## src/rtl/mem_access_unit.sv

```systemverilog
// Memory-stage data access unit: converts MEM-stage load/store control into a req/ack
// bus transaction, with lane steering, load extension, stall generation and fault report.
module mem_access_unit #(
  parameter int unsigned TIMEOUT = 16
) (
  input  logic        clk,
  input  logic        reset,
  input  logic        MemReadMEM,
  input  logic        MemWriteMEM,
  input  logic [1:0]  MemSizeMEM,
  input  logic        MemSignedMEM,
  input  logic [31:0] ALUoutMEM,
  input  logic [31:0] writedataMEM,
  output logic [31:0] memreaddataMEM,
  output logic        memstall,
  output logic        memfault,
  output logic        dbus_req,
  output logic        dbus_we,
  output logic [31:0] dbus_addr,
  output logic [3:0]  dbus_be,
  output logic [31:0] dbus_wdata,
  input  logic [31:0] dbus_rdata,
  input  logic        dbus_ack
);

  localparam int unsigned CntW = (TIMEOUT < 2) ? 1 : $clog2(TIMEOUT + 1);
  localparam logic [CntW-1:0] CntLast = CntW'(TIMEOUT - 1);

  typedef enum logic [1:0] {StIdle, StWait, StDone} state_e;

  state_e          r_state;
  state_e          w_state_nxt;
  logic [CntW-1:0] r_cnt;
  logic [CntW-1:0] w_cnt_nxt;
  logic            r_fault;
  logic            w_fault_nxt;
  logic            r_req;
  logic            w_req_nxt;
  logic            r_we;
  logic [31:0]     r_addr;
  logic [3:0]      r_be;
  logic [31:0]     r_wdata;
  logic [1:0]      r_size;
  logic            r_signed;
  logic [1:0]      r_lane;
  logic [31:0]     r_rdata;
  logic [31:0]     w_rdata_nxt;
  logic            w_latch;
  logic            w_stall;

  logic            w_access;
  logic            w_misalign;
  logic [3:0]      w_be;
  logic [31:0]     w_wdata;
  logic [7:0]      w_byte;
  logic [15:0]     w_half;
  logic [31:0]     w_load;

  assign w_access = MemReadMEM | MemWriteMEM;

  // Size 11 behaves as a word everywhere, so MemSizeMEM[1] alone identifies a word.
  always_comb begin
    w_misalign = 1'b0;
    w_be       = 4'b1111;
    w_wdata    = writedataMEM;
    unique case (MemSizeMEM)
      2'b00: begin
        w_be    = 4'b0001 << ALUoutMEM[1:0];
        w_wdata = {4{writedataMEM[7:0]}};
      end
      2'b01: begin
        w_misalign = ALUoutMEM[0];
        w_be       = ALUoutMEM[1] ? 4'b1100 : 4'b0011;
        w_wdata    = {2{writedataMEM[15:0]}};
      end
      default: begin
        w_misalign = (ALUoutMEM[1:0] != 2'b00);
      end
    endcase
  end

  always_comb begin
    unique case (r_lane)
      2'd0:    w_byte = dbus_rdata[7:0];
      2'd1:    w_byte = dbus_rdata[15:8];
      2'd2:    w_byte = dbus_rdata[23:16];
      default: w_byte = dbus_rdata[31:24];
    endcase
    w_half = r_lane[1] ? dbus_rdata[31:16] : dbus_rdata[15:0];
    unique case (r_size)
      2'b00:   w_load = {{24{r_signed & w_byte[7]}}, w_byte};
      2'b01:   w_load = {{16{r_signed & w_half[15]}}, w_half};
      default: w_load = dbus_rdata;
    endcase
  end

  always_comb begin
    w_state_nxt = r_state;
    w_cnt_nxt   = r_cnt;
    w_fault_nxt = r_fault;
    w_req_nxt   = r_req;
    w_rdata_nxt = r_rdata;
    w_latch     = 1'b0;
    w_stall     = 1'b0;
    unique case (r_state)
      StIdle: begin
        if (w_access) begin
          w_stall   = 1'b1;
          w_cnt_nxt = '0;
          if (w_misalign) begin
            w_fault_nxt = 1'b1;
            w_state_nxt = StDone;
          end else begin
            w_fault_nxt = 1'b0;
            w_latch     = 1'b1;
            w_req_nxt   = 1'b1;
            w_state_nxt = StWait;
          end
        end
      end
      StWait: begin
        w_stall = 1'b1;
        // An ack arriving on the final allowed cycle takes priority over the timeout.
        if (dbus_ack) begin
          if (!r_we) begin
            w_rdata_nxt = w_load;
          end
          w_fault_nxt = 1'b0;
          w_req_nxt   = 1'b0;
          w_state_nxt = StDone;
        end else if (r_cnt == CntLast) begin
          w_rdata_nxt = '0;
          w_fault_nxt = 1'b1;
          w_req_nxt   = 1'b0;
          w_state_nxt = StDone;
        end else begin
          w_cnt_nxt = r_cnt + 1'b1;
        end
      end
      StDone: begin
        w_state_nxt = StIdle;
      end
      default: begin
        w_state_nxt = StIdle;
      end
    endcase
  end

  always_ff @(posedge clk or negedge reset) begin
    if (!reset) begin
      r_state <= StIdle;
      r_cnt   <= '0;
      r_fault <= 1'b0;
      r_req   <= 1'b0;
      r_rdata <= '0;
    end else begin
      r_state <= w_state_nxt;
      r_cnt   <= w_cnt_nxt;
      r_fault <= w_fault_nxt;
      r_req   <= w_req_nxt;
      r_rdata <= w_rdata_nxt;
    end
  end

  // Bus-side attributes only change when a new aligned access is accepted.
  always_ff @(posedge clk or negedge reset) begin
    if (!reset) begin
      r_we     <= 1'b0;
      r_addr   <= '0;
      r_be     <= '0;
      r_wdata  <= '0;
      r_size   <= '0;
      r_signed <= 1'b0;
      r_lane   <= '0;
    end else if (w_latch) begin
      r_we     <= MemWriteMEM;
      r_addr   <= {ALUoutMEM[31:2], 2'b00};
      r_be     <= w_be;
      r_wdata  <= w_wdata;
      r_size   <= MemSizeMEM;
      r_signed <= MemSignedMEM;
      r_lane   <= ALUoutMEM[1:0];
    end
  end

  assign memstall       = w_stall & reset;
  assign memfault       = (r_state == StDone) & r_fault;
  assign memreaddataMEM = r_rdata;
  assign dbus_req       = r_req;
  assign dbus_we        = r_we;
  assign dbus_addr      = r_addr;
  assign dbus_be        = r_be;
  assign dbus_wdata     = r_wdata;

endmodule

```

## config.mk

```make
export PLATFORM = ihp-sg13g2
export DESIGN_NAME = mem_access_unit
export DESIGN_NICKNAME = d
export VERILOG_FILES = /design/src/rtl/mem_access_unit.sv
export SDC_FILE = /design/constraint.sdc
export NUM_CORES = 1
export LEC_CHECK = 0
export ABC_AREA = 1
export BUFFER_PORTS_ARGS = -buffer_cell sg13g2_buf_1
export CORE_AREA = 18 18 154 157
export CTS_BUF_LIST = sg13g2_buf_4 sg13g2_buf_8
export DETAILED_ROUTE_END_ITERATION = 10
export DIE_AREA = 0 0 172 175
export HOLD_SLACK_MARGIN = 0.15
export PLACE_DENSITY_LB_ADDON = 0.25
export SLEW_MARGIN = 20
export SYNTH_ARGS = -nofsm -noshare
export SYNTH_HDL_FRONTEND = slang
export SYNTH_SLANG_ARGS = --single-unit
export TNS_END_PERCENT = 10
```

## constraint.sdc

```tcl
create_clock -name clk -period 2.7 [get_ports clk]
set_clock_uncertainty 0.1 [all_clocks]
set_input_delay 0.135 -clock clk [delete_from_list [all_inputs] [get_ports clk]]
set_output_delay 0.135 -clock clk [all_outputs]
set_load 0.02 [all_outputs]
```

==> impl_summary.md, run 1 <==
Floorplan
Measured along the y axis, the die boundary spans approximately 180 um. The die footprint is between 30,000 and 40,000 um2. The die is approximately 170 um wide. The site row count is 36.

For this configuration, the core starts out at a cell density of a little under three fifths. The number of placed I/O pins is between 200 and 250. After floorplanning, the core was sized to cover 18,400 um2.

The number of tap cells added at floorplan is 0.

Timing
The number of failing hold endpoints at the final stage is 0. The max-fanout violation count is 1. The max-slew violation total from the final report is 0.

The number of failing setup endpoints in the final timing report is 0. Setup repair after global routing left no endpoint under its margin. Setup total negative slack on the finished layout was measured at 0 ns. The time the worst path needs with I/O delays and setup is between 2 and 3 ns. In this run the tightest slew margin relative to its limit is a little over four fifths.

The share of the cycle needed by the critical path after routing is between 90% and 100%. For this run, the top clock speed supported by timing is slightly below 0.4 GHz. The slew at the pin closest to its max-slew limit is approximately 0.4 ns.

Place
The global placement routability congestion is ~0.58. After detailed placement, the design holds a cell count of 860. Buffers placed on the I/O ports in this run total 205. Summed over all nets, the half-perimeter wirelength after detailed placement is a little under 20,000 um.

Global routing
The first global-routing pass estimated 46,400 um of wire. The overflow left after global routing is 0. The total global routing track utilization is between 10% and 20%. The number of antenna violations at the first check in global routing came to 0. The number of global-route vias before repair is 6,227. Entering global routing, the biggest net connects 17 pins.

Setup path
The largest individual stage delay along the critical path comes from the cell dlygate4sd3_1. The critical path is of the reg2reg type. Traced cell by cell, the critical path runs through buf_1 > buf_2 > inv_4 > a21oi_2 > nor2_2 > a22oi_1 > dlygate4sd3_1 > nand2_1 > dlygate4sd3_1 > nand2_1 > dlygate4sd3_1 > nand2_1. Tracing the worst setup path back leads to its startpoint at r_lane[1].

The highest fanout seen on the critical path is 8. The launching element type of the critical path is a flop. On the worst path, the slowest cell contributes a delay of ~0.39 ns.

The sort of element at the end of the critical path is a flop. The data required time at the worst endpoint is approximately 2.9 ns. The critical path buffer and inverter count is 6.

The launch point of the worst reg-to-reg path is r_lane[1]. Data arrives at the worst endpoint at around 2.8 ns. Among cell families on the critical path, the largest total delay comes from buffers and inverters.

Final layout
For this run, the share of the core covered by cells in the final layout is between 80 and 90%. The top cell types in the final layout, fill and taps aside, are 264 x buf_1, 212 x nand2_1, 136 x dlygate4sd3_1. The post-route netlist has between 7 and 8% of its cells at a drive strength greater than 1. The number of fill cells is 672. The number of cells in the finished layout apart from fillers is around 1,100. The relative area change from synthesis to final layout is 44.0%. The most common cell after layout, fill and taps aside is buf_1.

0 antenna diodes ended up in the layout. At the end of the flow, the number of nets in the layout was 1,151.

Power
The share of total power dissipated in combinational logic is between 30% and 40%. The completed layout was analyzed and its total power is approximately 0.0076 W. The worst voltage drop across the vdd grid is 21.9 mV.

Dividing total power by cell area gives a power density of between 500 and 600 nW/um2. The fraction of power consumed by sequential logic is between 40% and 50%. The clock network burns between 10% and 20% of the power. The cell-internal power is roughly 0.0052 W. The reported net switching power is approximately 0.0024 W.

Summed over all cells, the static leakage comes to 363 nW. The switching share of total power is between 30% and 40%.

Clock network
The buffer depth of the longest clock path is 3. The clock sink total is between 100 and 150. The clock root buffer is buf_4. The CTS tree is done. Clock tree synthesis inserted a total of 49 buffers.

The deepest level of the CTS H-tree is 5. The number of buffers inserted to repair setup after CTS is 0. For the worst-skew pair, the clock arrives at the later sink with an insertion delay of between 0.4 and 0.5 ns. The clock transition time at the flip-flop clock pins of the worst setup and hold paths is roughly 0.04 ns.

Route
The length of the first detailed-routing pass in iterations is 5. The wire length per cell after detailed routing is between 20 and 30 um. In the routed design, unresolved DRC markers number 0. The detail route stage leaves a number of antenna-violating nets equal to 0. The detailed-route wire length is 31,000 um. After detailed routing, the number of vias per cell comes to roughly 6.1. Wire segments on Metal3 add up to between 10,000 and 15,000 um in the final route.

Detailed routing inserted a total of 6,420 vias. Summed over all nets, wire length on Metal4 after detailed routing comes to ~2400 um. For this block, wires on Metal2 add up to about 16,000 um.

After the first detailed-routing iteration, the DRC count stood at 542.

Logic synthesis
Synthesis inferred ~110 register bits. Among all flip-flop cells after synthesis, the most frequent one is dfrbpq_1. The post-synth design cell area is 10,300 um2. The share of the Yosys chip area taken by registers is around 54%. Counting every instance in the synthesized netlist gives 630. The mean post-synth cell area is ~16 um2.

The number of unique standard cell types used by synthesis is 31. For this run, the number of Yosys warnings is 1.

Status
The flow ran to the end, but the final reports show violations. The checks that failed: fanout limit.

Hold path
The tightest min-delay check is of the in2reg type. The start point of the worst min-delay path is ALUoutMEM[24].

Flow run
Across the run, the number of max-cap violations was 0.
==> synth_stat cells (2+ instances only) <==
| cell type | number | share of area [%] |
|---|---|---|
| a22oi_1 | 14 | 1.5 |
| inv_4 | 3 | 0.32 |
| nand2_1 | 212 | 15 |
| nor2_1 | 25 | 1.8 |
| nand2_2 | 7 | 0.74 |
| a221oi_1 | 8 | 1.1 |
| buf_8 | 12 | 2.7 |
| dfrbpq_1 | 113 | 54 |
| nand3b_1 | 2 | 0.25 |
| nand3_1 | 33 | 2.9 |
| buf_1 | 11 | 0.77 |
| nor2b_1 | 6 | 0.53 |
| a21oi_1 | 23 | 2.0 |
| and2_1 | 2 | 0.18 |
| o21ai_1 | 59 | 5.2 |
| inv_2 | 4 | 0.28 |
| a21oi_2 | 2 | 0.28 |
| buf_2 | 8 | 0.70 |
| nor2b_2 | 2 | 0.25 |
| inv_1 | 32 | 1.7 |
| buf_4 | 7 | 0.99 |
| nor3_1 | 4 | 0.35 |
| mux2_1 | 31 | 5.5 |
| nor2_2 | 3 | 0.32 |
==> power by group through the flow <==
stage          logic (W)  clock network [W]  registers (W)
3_5_place_dp     0.00216                  0        0.00359
4_1_cts          0.00242            0.00144        0.00357
2_1_floorplan    0.00123                  0        0.00390
6_report         0.00253            0.00146        0.00360
5_1_grt          0.00274            0.00155        0.00365
3_3_place_gp     0.00210                  0        0.00357
==> final timing paths <==
check                                           to  slack [ns]  cells after the start
min in group asynchronous             dbus_addr[6]        0.49                      3
worst min-delay path                 dbus_addr[24]        0.17                      3
worst min register to register      dbus_wdata[14]        0.19                      2
worst max register to register   memreaddataMEM[6]        0.14                     12
max in group asynchronous       memreaddataMEM[10]        1.22                      6
worst max-delay path             memreaddataMEM[6]        0.14                     12
==> per-layer routing <==
layer	share of wire, %	track usage, %
Metal5	0.052	0
Metal4	7.8	1.27
Metal3	39	18.1
Metal2	53	37.6
==> flip-flops by register name, indices dropped and copies added (netlist names) <==
signal          cells
r_signed            1
dbus_we             1
dbus_be             4
r_state             2
dbus_wdata         32
r_size              2
r_lane              2
dbus_req            1
dbus_addr          30
r_cnt               5
memreaddataMEM     32
r_fault             1
==> through the flow <==
stage	setup WS (ns)	cell area [um2]	hold WS [ns]
2_1_floorplan	1.60	10300	0.132
3_3_place_gp	0.989	11700	0.176
3_5_place_dp	0.892	11700	0.176
4_1_cts	0.204	14800	0.152
5_1_grt	0.0369	14900	0.153
6_report	0.140	14900	0.171
==> worst register-to-register path: stages (launching register included) <==
cell	delay, ns
dfrbpq_1	0.25
buf_1	0.18
buf_2	0.17
inv_4	0.07
a21oi_2	0.16
nor2_2	0.14
a22oi_1	0.08
dlygate4sd3_1	0.38
nand2_1	0.05
dlygate4sd3_1	0.39
nand2_1	0.03
dlygate4sd3_1	0.37
nand2_1	0.07
==> layout make-up <==
| cell class | instances | area, um2 | share of cell area (%) |
|---|---|---|---|
| repair buffers | 404 | 4170 | 28.1 |
| flip-flops and latches | 113 | 5540 | 37.3 |
| tie cells | 2 | 14.5 | 0.0977 |
| clock inverters | 15 | 81.6 | 0.550 |
| inverters | 39 | 236 | 1.59 |
| clock buffers | 49 | 856 | 5.77 |
| multi-input cells | 438 | 3950 | 26.6 |
==> kinds of logic after synthesis <==
family	share of synthesized area [%]
AND/OR/NAND/NOR	22.6
flip-flops	53.7
XOR/XNOR	0.141
multiplexers	5.45
AO/OA/AOI/OAI	10.1
buffers and inverters	7.93
other	0.0704
==> what timing repair did <==
item	4_1_cts	5_1_grt
hold buffers	131	5
endpoints found under the hold margin	118	5
resized for setup	0	1
setup endpoints to repair	0	2
Power figures use the tool's default switching activity.
==> run 2, diff against run 1 <==
Settings changed: PLACE_DENSITY set to 0.88, PLACE_DENSITY_LB_ADDON 0.25 to unset.
==> impl_summary.md, run 2 (same netlist as run 1, synthesis figures left out) <==
Timing
The time the worst path needs with I/O delays and setup is 2.57 ns. The maximum frequency from static timing analysis is around 0.4 GHz. The max-slew violation total from the final report is 0. The headroom to the max-slew limit is 85.6%. The number of failing hold endpoints at the final stage is 0.

After routing, the total negative slack on setup checks comes to 0 ns. Setup repair after global routing left no endpoint under its margin. For the pin with the worst max-slew slack, the measured transition is 0.361 ns. The max-fanout violation count came to 1. The final critical path takes up 95.3% of the cycle. The number of failing setup endpoints in the final timing report is 0.

The smallest setup slack after layout is 0.126 ns.

Setup path
The slowest stage of the critical path is the dlygate4sd3_1 cell. The most numerous cell on the critical path is nand2_1. In this run the register-to-register setup slack is around 0.13 ns. The termination of the worst setup path is memreaddataMEM[25]. The highest fanout seen on the critical path is 8. The critical path startpoint is r_lane[1]. The worst setup path is of the reg2reg kind. The worst register-to-register path ends at memreaddataMEM[25].

The data arrival time of the worst path is 2.78 ns. The data required time at the worst endpoint is ~2.9 ns. The launching element type of the critical path is a flop.

For the worst flop-to-flop path, the logic depth is 15. The signal on the critical path passes through buf_1 > buf_2 > inv_4 > nand2_1 > nand2_1 > nand2_2 > nand2_2 > nand3_1 > buf_1 > buf_2 > nand3_1 > nand2_1 > dlygate4sd3_1 > nand2_1 > dlygate4sd3_1. The launch point of the worst reg-to-reg path is r_lane[1]. The worst setup path is captured at a flop. The peak per-stage delay on the critical path is around 0.42 ns.

Final layout
The layout has between 600 and 700 filler cells. Leaving out fill and tap cells, the most frequent cells in the layout are 266 x buf_1, 212 x nand2_1, 141 x dlygate4sd3_1. In the final layout, the share of cells above drive strength 1 is approximately 7%. The most common cell after layout, fill and taps aside is buf_1. The net count of the finished layout is between 1,000 and 1,500. The antenna diode instance count is 0. The relative area change from synthesis to final layout is 45.0%.

Place
The global placement routability congestion is approximately 0.6. The worst slack after detailed placement is approximately 0.98 ns. The number of port buffers is 205.

The wire-length estimate of the detail-placed layout is roughly 19,000 um.

Floorplan
The die is approximately 180 um tall. The die outline width is ~170 um. The number of placed I/O pins is about 210. The site row count is 36. The floorplan step defined a die boundary enclosing about 30,000 um2. The initial utilization of the core area, before any placement, comes to 56.0%.

The core box area is approximately 18,000 um2. Across the placement rows, the number of tap cells is 0.

Route
The routed wire length on Metal4 is 3870 um. Using the TritonRoute via totals, the vias-per-cell ratio works out to 6.28. The length of the first detailed-routing pass in iterations is 5. After detailed routing, the average wire length per cell comes to slightly above 30 um. The total routed wire length on the Metal2 layer is about 16,000 um. Wires add up to ~33,000 um. The count of nets left with antenna violations after detail routing is 0. The post-route DRC violation count is 0. Summed over all nets, wire length on Metal3 after detailed routing comes to 12,500 um. The DRC violation total after the first TritonRoute iteration is 593. The routed layout has 6,711 vias.

Clock network
The buffer depth of the longest clock path is 3. Clock-pin slew was measured on the worst setup and hold paths at ~0.040 ns. The deepest level of the CTS H-tree is 5. The clock network latency to the later pin of the worst-skew pair is roughly 0.42 ns.

TritonCTS built the clock tree. The clock sink total is around 110. The clock root buffer is buf_4. Buffers inserted during clock tree synthesis total slightly below 50. In this run the post-CTS setup repair buffer count came out at 0.

Status
The final reports fail on fanout limit. The run finished, with violations left.

Global routing
The number of global-route vias before repair is between 6,000 and 7,000. Global routing finished with a remaining overflow of 0. The total global routing track utilization is 14.6%. The global-route wire length before repair is 48,400 um. Entering global routing, the biggest net connects 17 pins. The number of antenna violations at the first check in global routing came to 0.

Power
The worst voltage drop across the vdd grid is about 11 mV. For this design the ratio of total power to cell area is ~510 nW/um2. The static power due to leakage is approximately 370 nW.

Hold path
The min-delay analysis places its worst path in the category in2reg.

Flow run
Max-cap violations in this run came to 0.
run 2: per-layer routing:
layer	GRT usage, %	part of all wire, %	up-vias
Metal4	2.75	12	23
Metal2	38.8	50	3089
Metal1	-	-	3020
Metal3	19.0	38	579
Metal5	0	0.17	-
run 2: what timing repair did:
action | in CTS | in global routing
setup endpoints to repair | 0 | 2
endpoints found under the hold margin | 130 | 4
hold buffers | 137 | 4
gates resized for setup | 0 | 2
run 2: worst max-delay path, delay by kind of cell (launching register included):
| kind | cells | cell delay, ns |
|---|---|---|
| buf+inv | 7 | 1.58 |
| simple gates | 8 | 0.56 |
| flops | 1 | 0.23 |
run 2: where the power goes:
part | switching, W | internal (W)
registers | 0.000299 | 0.00329
clock network | 0.000561 | 0.000895
logic | 0.00157 | 0.00106
total | 0.00243 | 0.00525
run 2: worst min path at each step:
stage	from	endpoint	slack, ns	cells past startpoint
finish	ALUoutMEM[18]	dbus_addr[18]	0.17	3
global route	ALUoutMEM[18]	dbus_addr[18]	0.15	3
CTS	ALUoutMEM[16]	dbus_addr[16]	0.16	3
detailed placement	memreaddataMEM[13]	memreaddataMEM[13]	0.18	2
global placement	memreaddataMEM[8]	memreaddataMEM[8]	0.18	2
floorplan	reset	dbus_addr[10]	0.13	0
run 2: final cells by class:
type	count	area [um2]	share of cell area [%]
repair buffers	412	4280	28.6
tie cells	2	14.5	0.0971
clock inverters	15	81.6	0.546
multi-input cells	438	3950	26.4
inverters	39	236	1.58
flip-flops and latches	113	5540	37.0
clock buffers	49	856	5.73
run 2: through the flow:
step                      hold slack [ns]  util [%]  cells  cell area, um2  total power, W
after floorplan                     0.132         -    631           10300         0.00512
final                               0.169      81.2   1068           15000         0.00768
after CTS                           0.155      80.8   1064           14900         0.00749
after global routing                0.152      81.2   1068           15000         0.00803
after global placement              0.176      63.6    863           11700         0.00568
after detailed placement            0.180      63.6    863           11700         0.00575
==> run 3, diff against run 2 <==
Settings changed: BUFFER_PORTS_ARGS -buffer_cell sg13g2_buf_1 to -buffer_cell sg13g2_buf_2.
==> impl_summary.md, run 3 (same netlist as run 1, synthesis figures left out) <==
Timing
The tightest hold path in the finished design has a slack of 0.170 ns. Measured against its own limit, the worst slew margin works out to around 86%. The max-fanout violation count came to 1. Derived from the worst setup path, the maximum achievable clock frequency is 0.396 GHz. Setup violations remaining at the end of the flow were counted as 0. The share of the cycle needed by the critical path after routing is 93.6%. The max-slew violation total from the final report came to 0. Setup repair after global routing left no endpoint under its margin. At the pin with the least slew margin, the transition time is roughly 0.36 ns. The number of failing hold endpoints at the final stage came to 0. The final setup TNS is 0 ns. The clock period could shrink to about 2.5 ns.

Setup path
The critical path in this run is classified as reg2reg. The data required time at the worst endpoint is 2.92 ns. The cell at the slowest stage of the critical path is dlygate4sd3_1. The signal on the critical path passes through buf_1 > buf_1 > buf_2 > nand2_1 > inv_1 > a22oi_1 > dlygate4sd3_1 > nand2_1 > dlygate4sd3_1 > nand2_1 > dlygate4sd3_1 > nand2_1. The highest fanout seen on the critical path is 8.

The most numerous cell on the critical path is nand2_1. The launching element type of the critical path is a flop. The peak per-stage delay on the critical path is approximately 0.42 ns. STA classifies the critical path endpoint as a flop. The data arrival time of the worst path is 2.75 ns.

Global routing
The number of global-route vias before repair is ~6,400. Global routing used roughly 15% of the available tracks. The first global-routing pass estimated 49,500 um of wire.

The number of antenna violations at the first check in global routing is 0. The overflow left after global routing is 0. The pin count of the biggest net entering global routing is 17.

Floorplan
The die footprint is approximately 30,000 um2. The site row count is 36. The floorplan step defined a core boundary enclosing 18,400 um2. In this run the vertical extent of the chip is 175 um. For this configuration, the core starts out at a cell density of between 50% and 60%. During tapcell insertion the tool placed 0 well taps. For this design the top-level I/O count stands at ~210. From left edge to right edge, the die measures roughly 170 um.

Flow run
Max-cap violations in this run came to 0.

Clock network
The clock transition time at the flip-flop clock pins of the worst setup and hold paths is 0.05 ns. The H-tree was split into 5 levels. After clock tree synthesis, the setup repair step added 0 buffers. The CTS tree is done.

CTS saw around 110 sinks. The clock passes through at most 3 buffers. The clock root buffer is buf_4. The clock network latency to the later pin of the worst-skew pair is between 0.4 and 0.5 ns.

The number of buffers inserted during clock tree synthesis is slightly below 50.

Power
In this run the static leakage power is between 300 and 400 nW. Total power for the finished layout comes to ~0.0079 W. The power per cell area is 514 nW/um2. The worst voltage drop across the vdd grid is ~10 mV.

Route
The DRC violation total after the first TritonRoute iteration is 765. Wire segments on Metal4 add up to approximately 4400 um in the final route. The routed length on Metal3 is 13,100 um. The total routed wire length on the Metal2 layer is roughly 17,000 um.

The post-route DRC violation count is 0. Wires add up to approximately 35,000 um. The length of the first detailed-routing pass in iterations is 5.

The detailed-route via count is between 6,000 and 7,000. The wire length per cell after detailed routing is about 33 um. The vias per cell is between 6 and 7. The count of nets left with antenna violations after detail routing is 0.

Final layout
The relative area change from synthesis to final layout is 48.4%. The library cells used most frequently in the layout, excluding fill and tap cells, are 212 x nand2_1, 207 x buf_2, 140 x dlygate4sd3_1. Of the cells placed in the final design, the portion with a size suffix greater than 1 is about a quarter. Leaving out fill and tap cells, the most frequent cell in the layout is nand2_1. The antenna diode instance count is 0. After the last flow step, the layout net total stands at about 1,200.

Counting the fill cells in the layout gives approximately 580.

Place
The number of port buffers is ~210. Summed over all nets, the half-perimeter wirelength after detailed placement is about 20,000 um. The global placement routability congestion is 0.589.

Hold path
The min-delay analysis places its worst path in the category in2reg.

Status
The run finished, with violations left. The final reports fail on fanout limit.
-- run 3: timing repair --
item | in CTS | in global routing
gates resized for setup | 0 | 1
hold endpoints to repair | 134 | 6
endpoints found under the setup margin | 0 | 2
hold buffers | 134 | 6
-- run 3: path summary, 6_finish.rpt --
path / startpoint / end / slack [ns] / cells after the start
max in group asynchronous: reset / memreaddataMEM[13] / 1.45 / 5
min in group asynchronous: reset / dbus_wdata[14] / 0.22 / 2
min reg2reg: dbus_wdata[29] / dbus_wdata[29] / 0.19 / 2
min: ALUoutMEM[27] / dbus_addr[27] / 0.17 / 3
max: r_lane[1] / memreaddataMEM[4] / 0.17 / 12
max reg2reg: r_lane[1] / memreaddataMEM[4] / 0.17 / 12
-- run 3: metal layers --
layer / share of wire, % / global-route usage [%] / vias to the layer above
Metal5: 0.18 / 0 / -
Metal4: 13 / 2.98 / 8
Metal3: 38 / 19.4 / 600
Metal1: - / - / 3029
Metal2: 50 / 39.4 / 3138
-- run 3: report_power, final --
group,internal [W],switching (W)
Combinational,0.00118,0.00159
Sequential,0.00329,0.000326
Clock,0.000896,0.000585
-- run 3: final cells by class --
cell class,count,area [um2],share of cell area (%)
Clock buffer,49,856,5.60
Clock inverter,15,81.6,0.533
Inverter,39,236,1.54
Multi-Input combinational cell,438,3950,25.8
Sequential cell,113,5540,36.2
Tie cell,2,14.5,0.0948
Timing Repair Buffer,410,4630,30.2
-- run 3: stage by stage --
| stage | setup slack, ns | area [um2] | std cells | util (%) |
|---|---|---|---|---|
| after global routing | 0.0472 | 15300 | 1066 | 83.1 |
| after floorplan | 1.60 | 10300 | 631 | - |
| after global placement | 1.17 | 12100 | 862 | 65.6 |
| final | 0.173 | 15300 | 1066 | 83.1 |
| after CTS | 0.226 | 15200 | 1060 | 82.6 |
| after detailed placement | 1.07 | 12100 | 862 | 65.6 |
-- run 3: worst max-delay path: cells and delay by family (launching register included) --
family	cells	cell delay, ns
flops	1	0.25
buf+inv	7	1.81
compound gates	1	0.08
simple gates	4	0.19
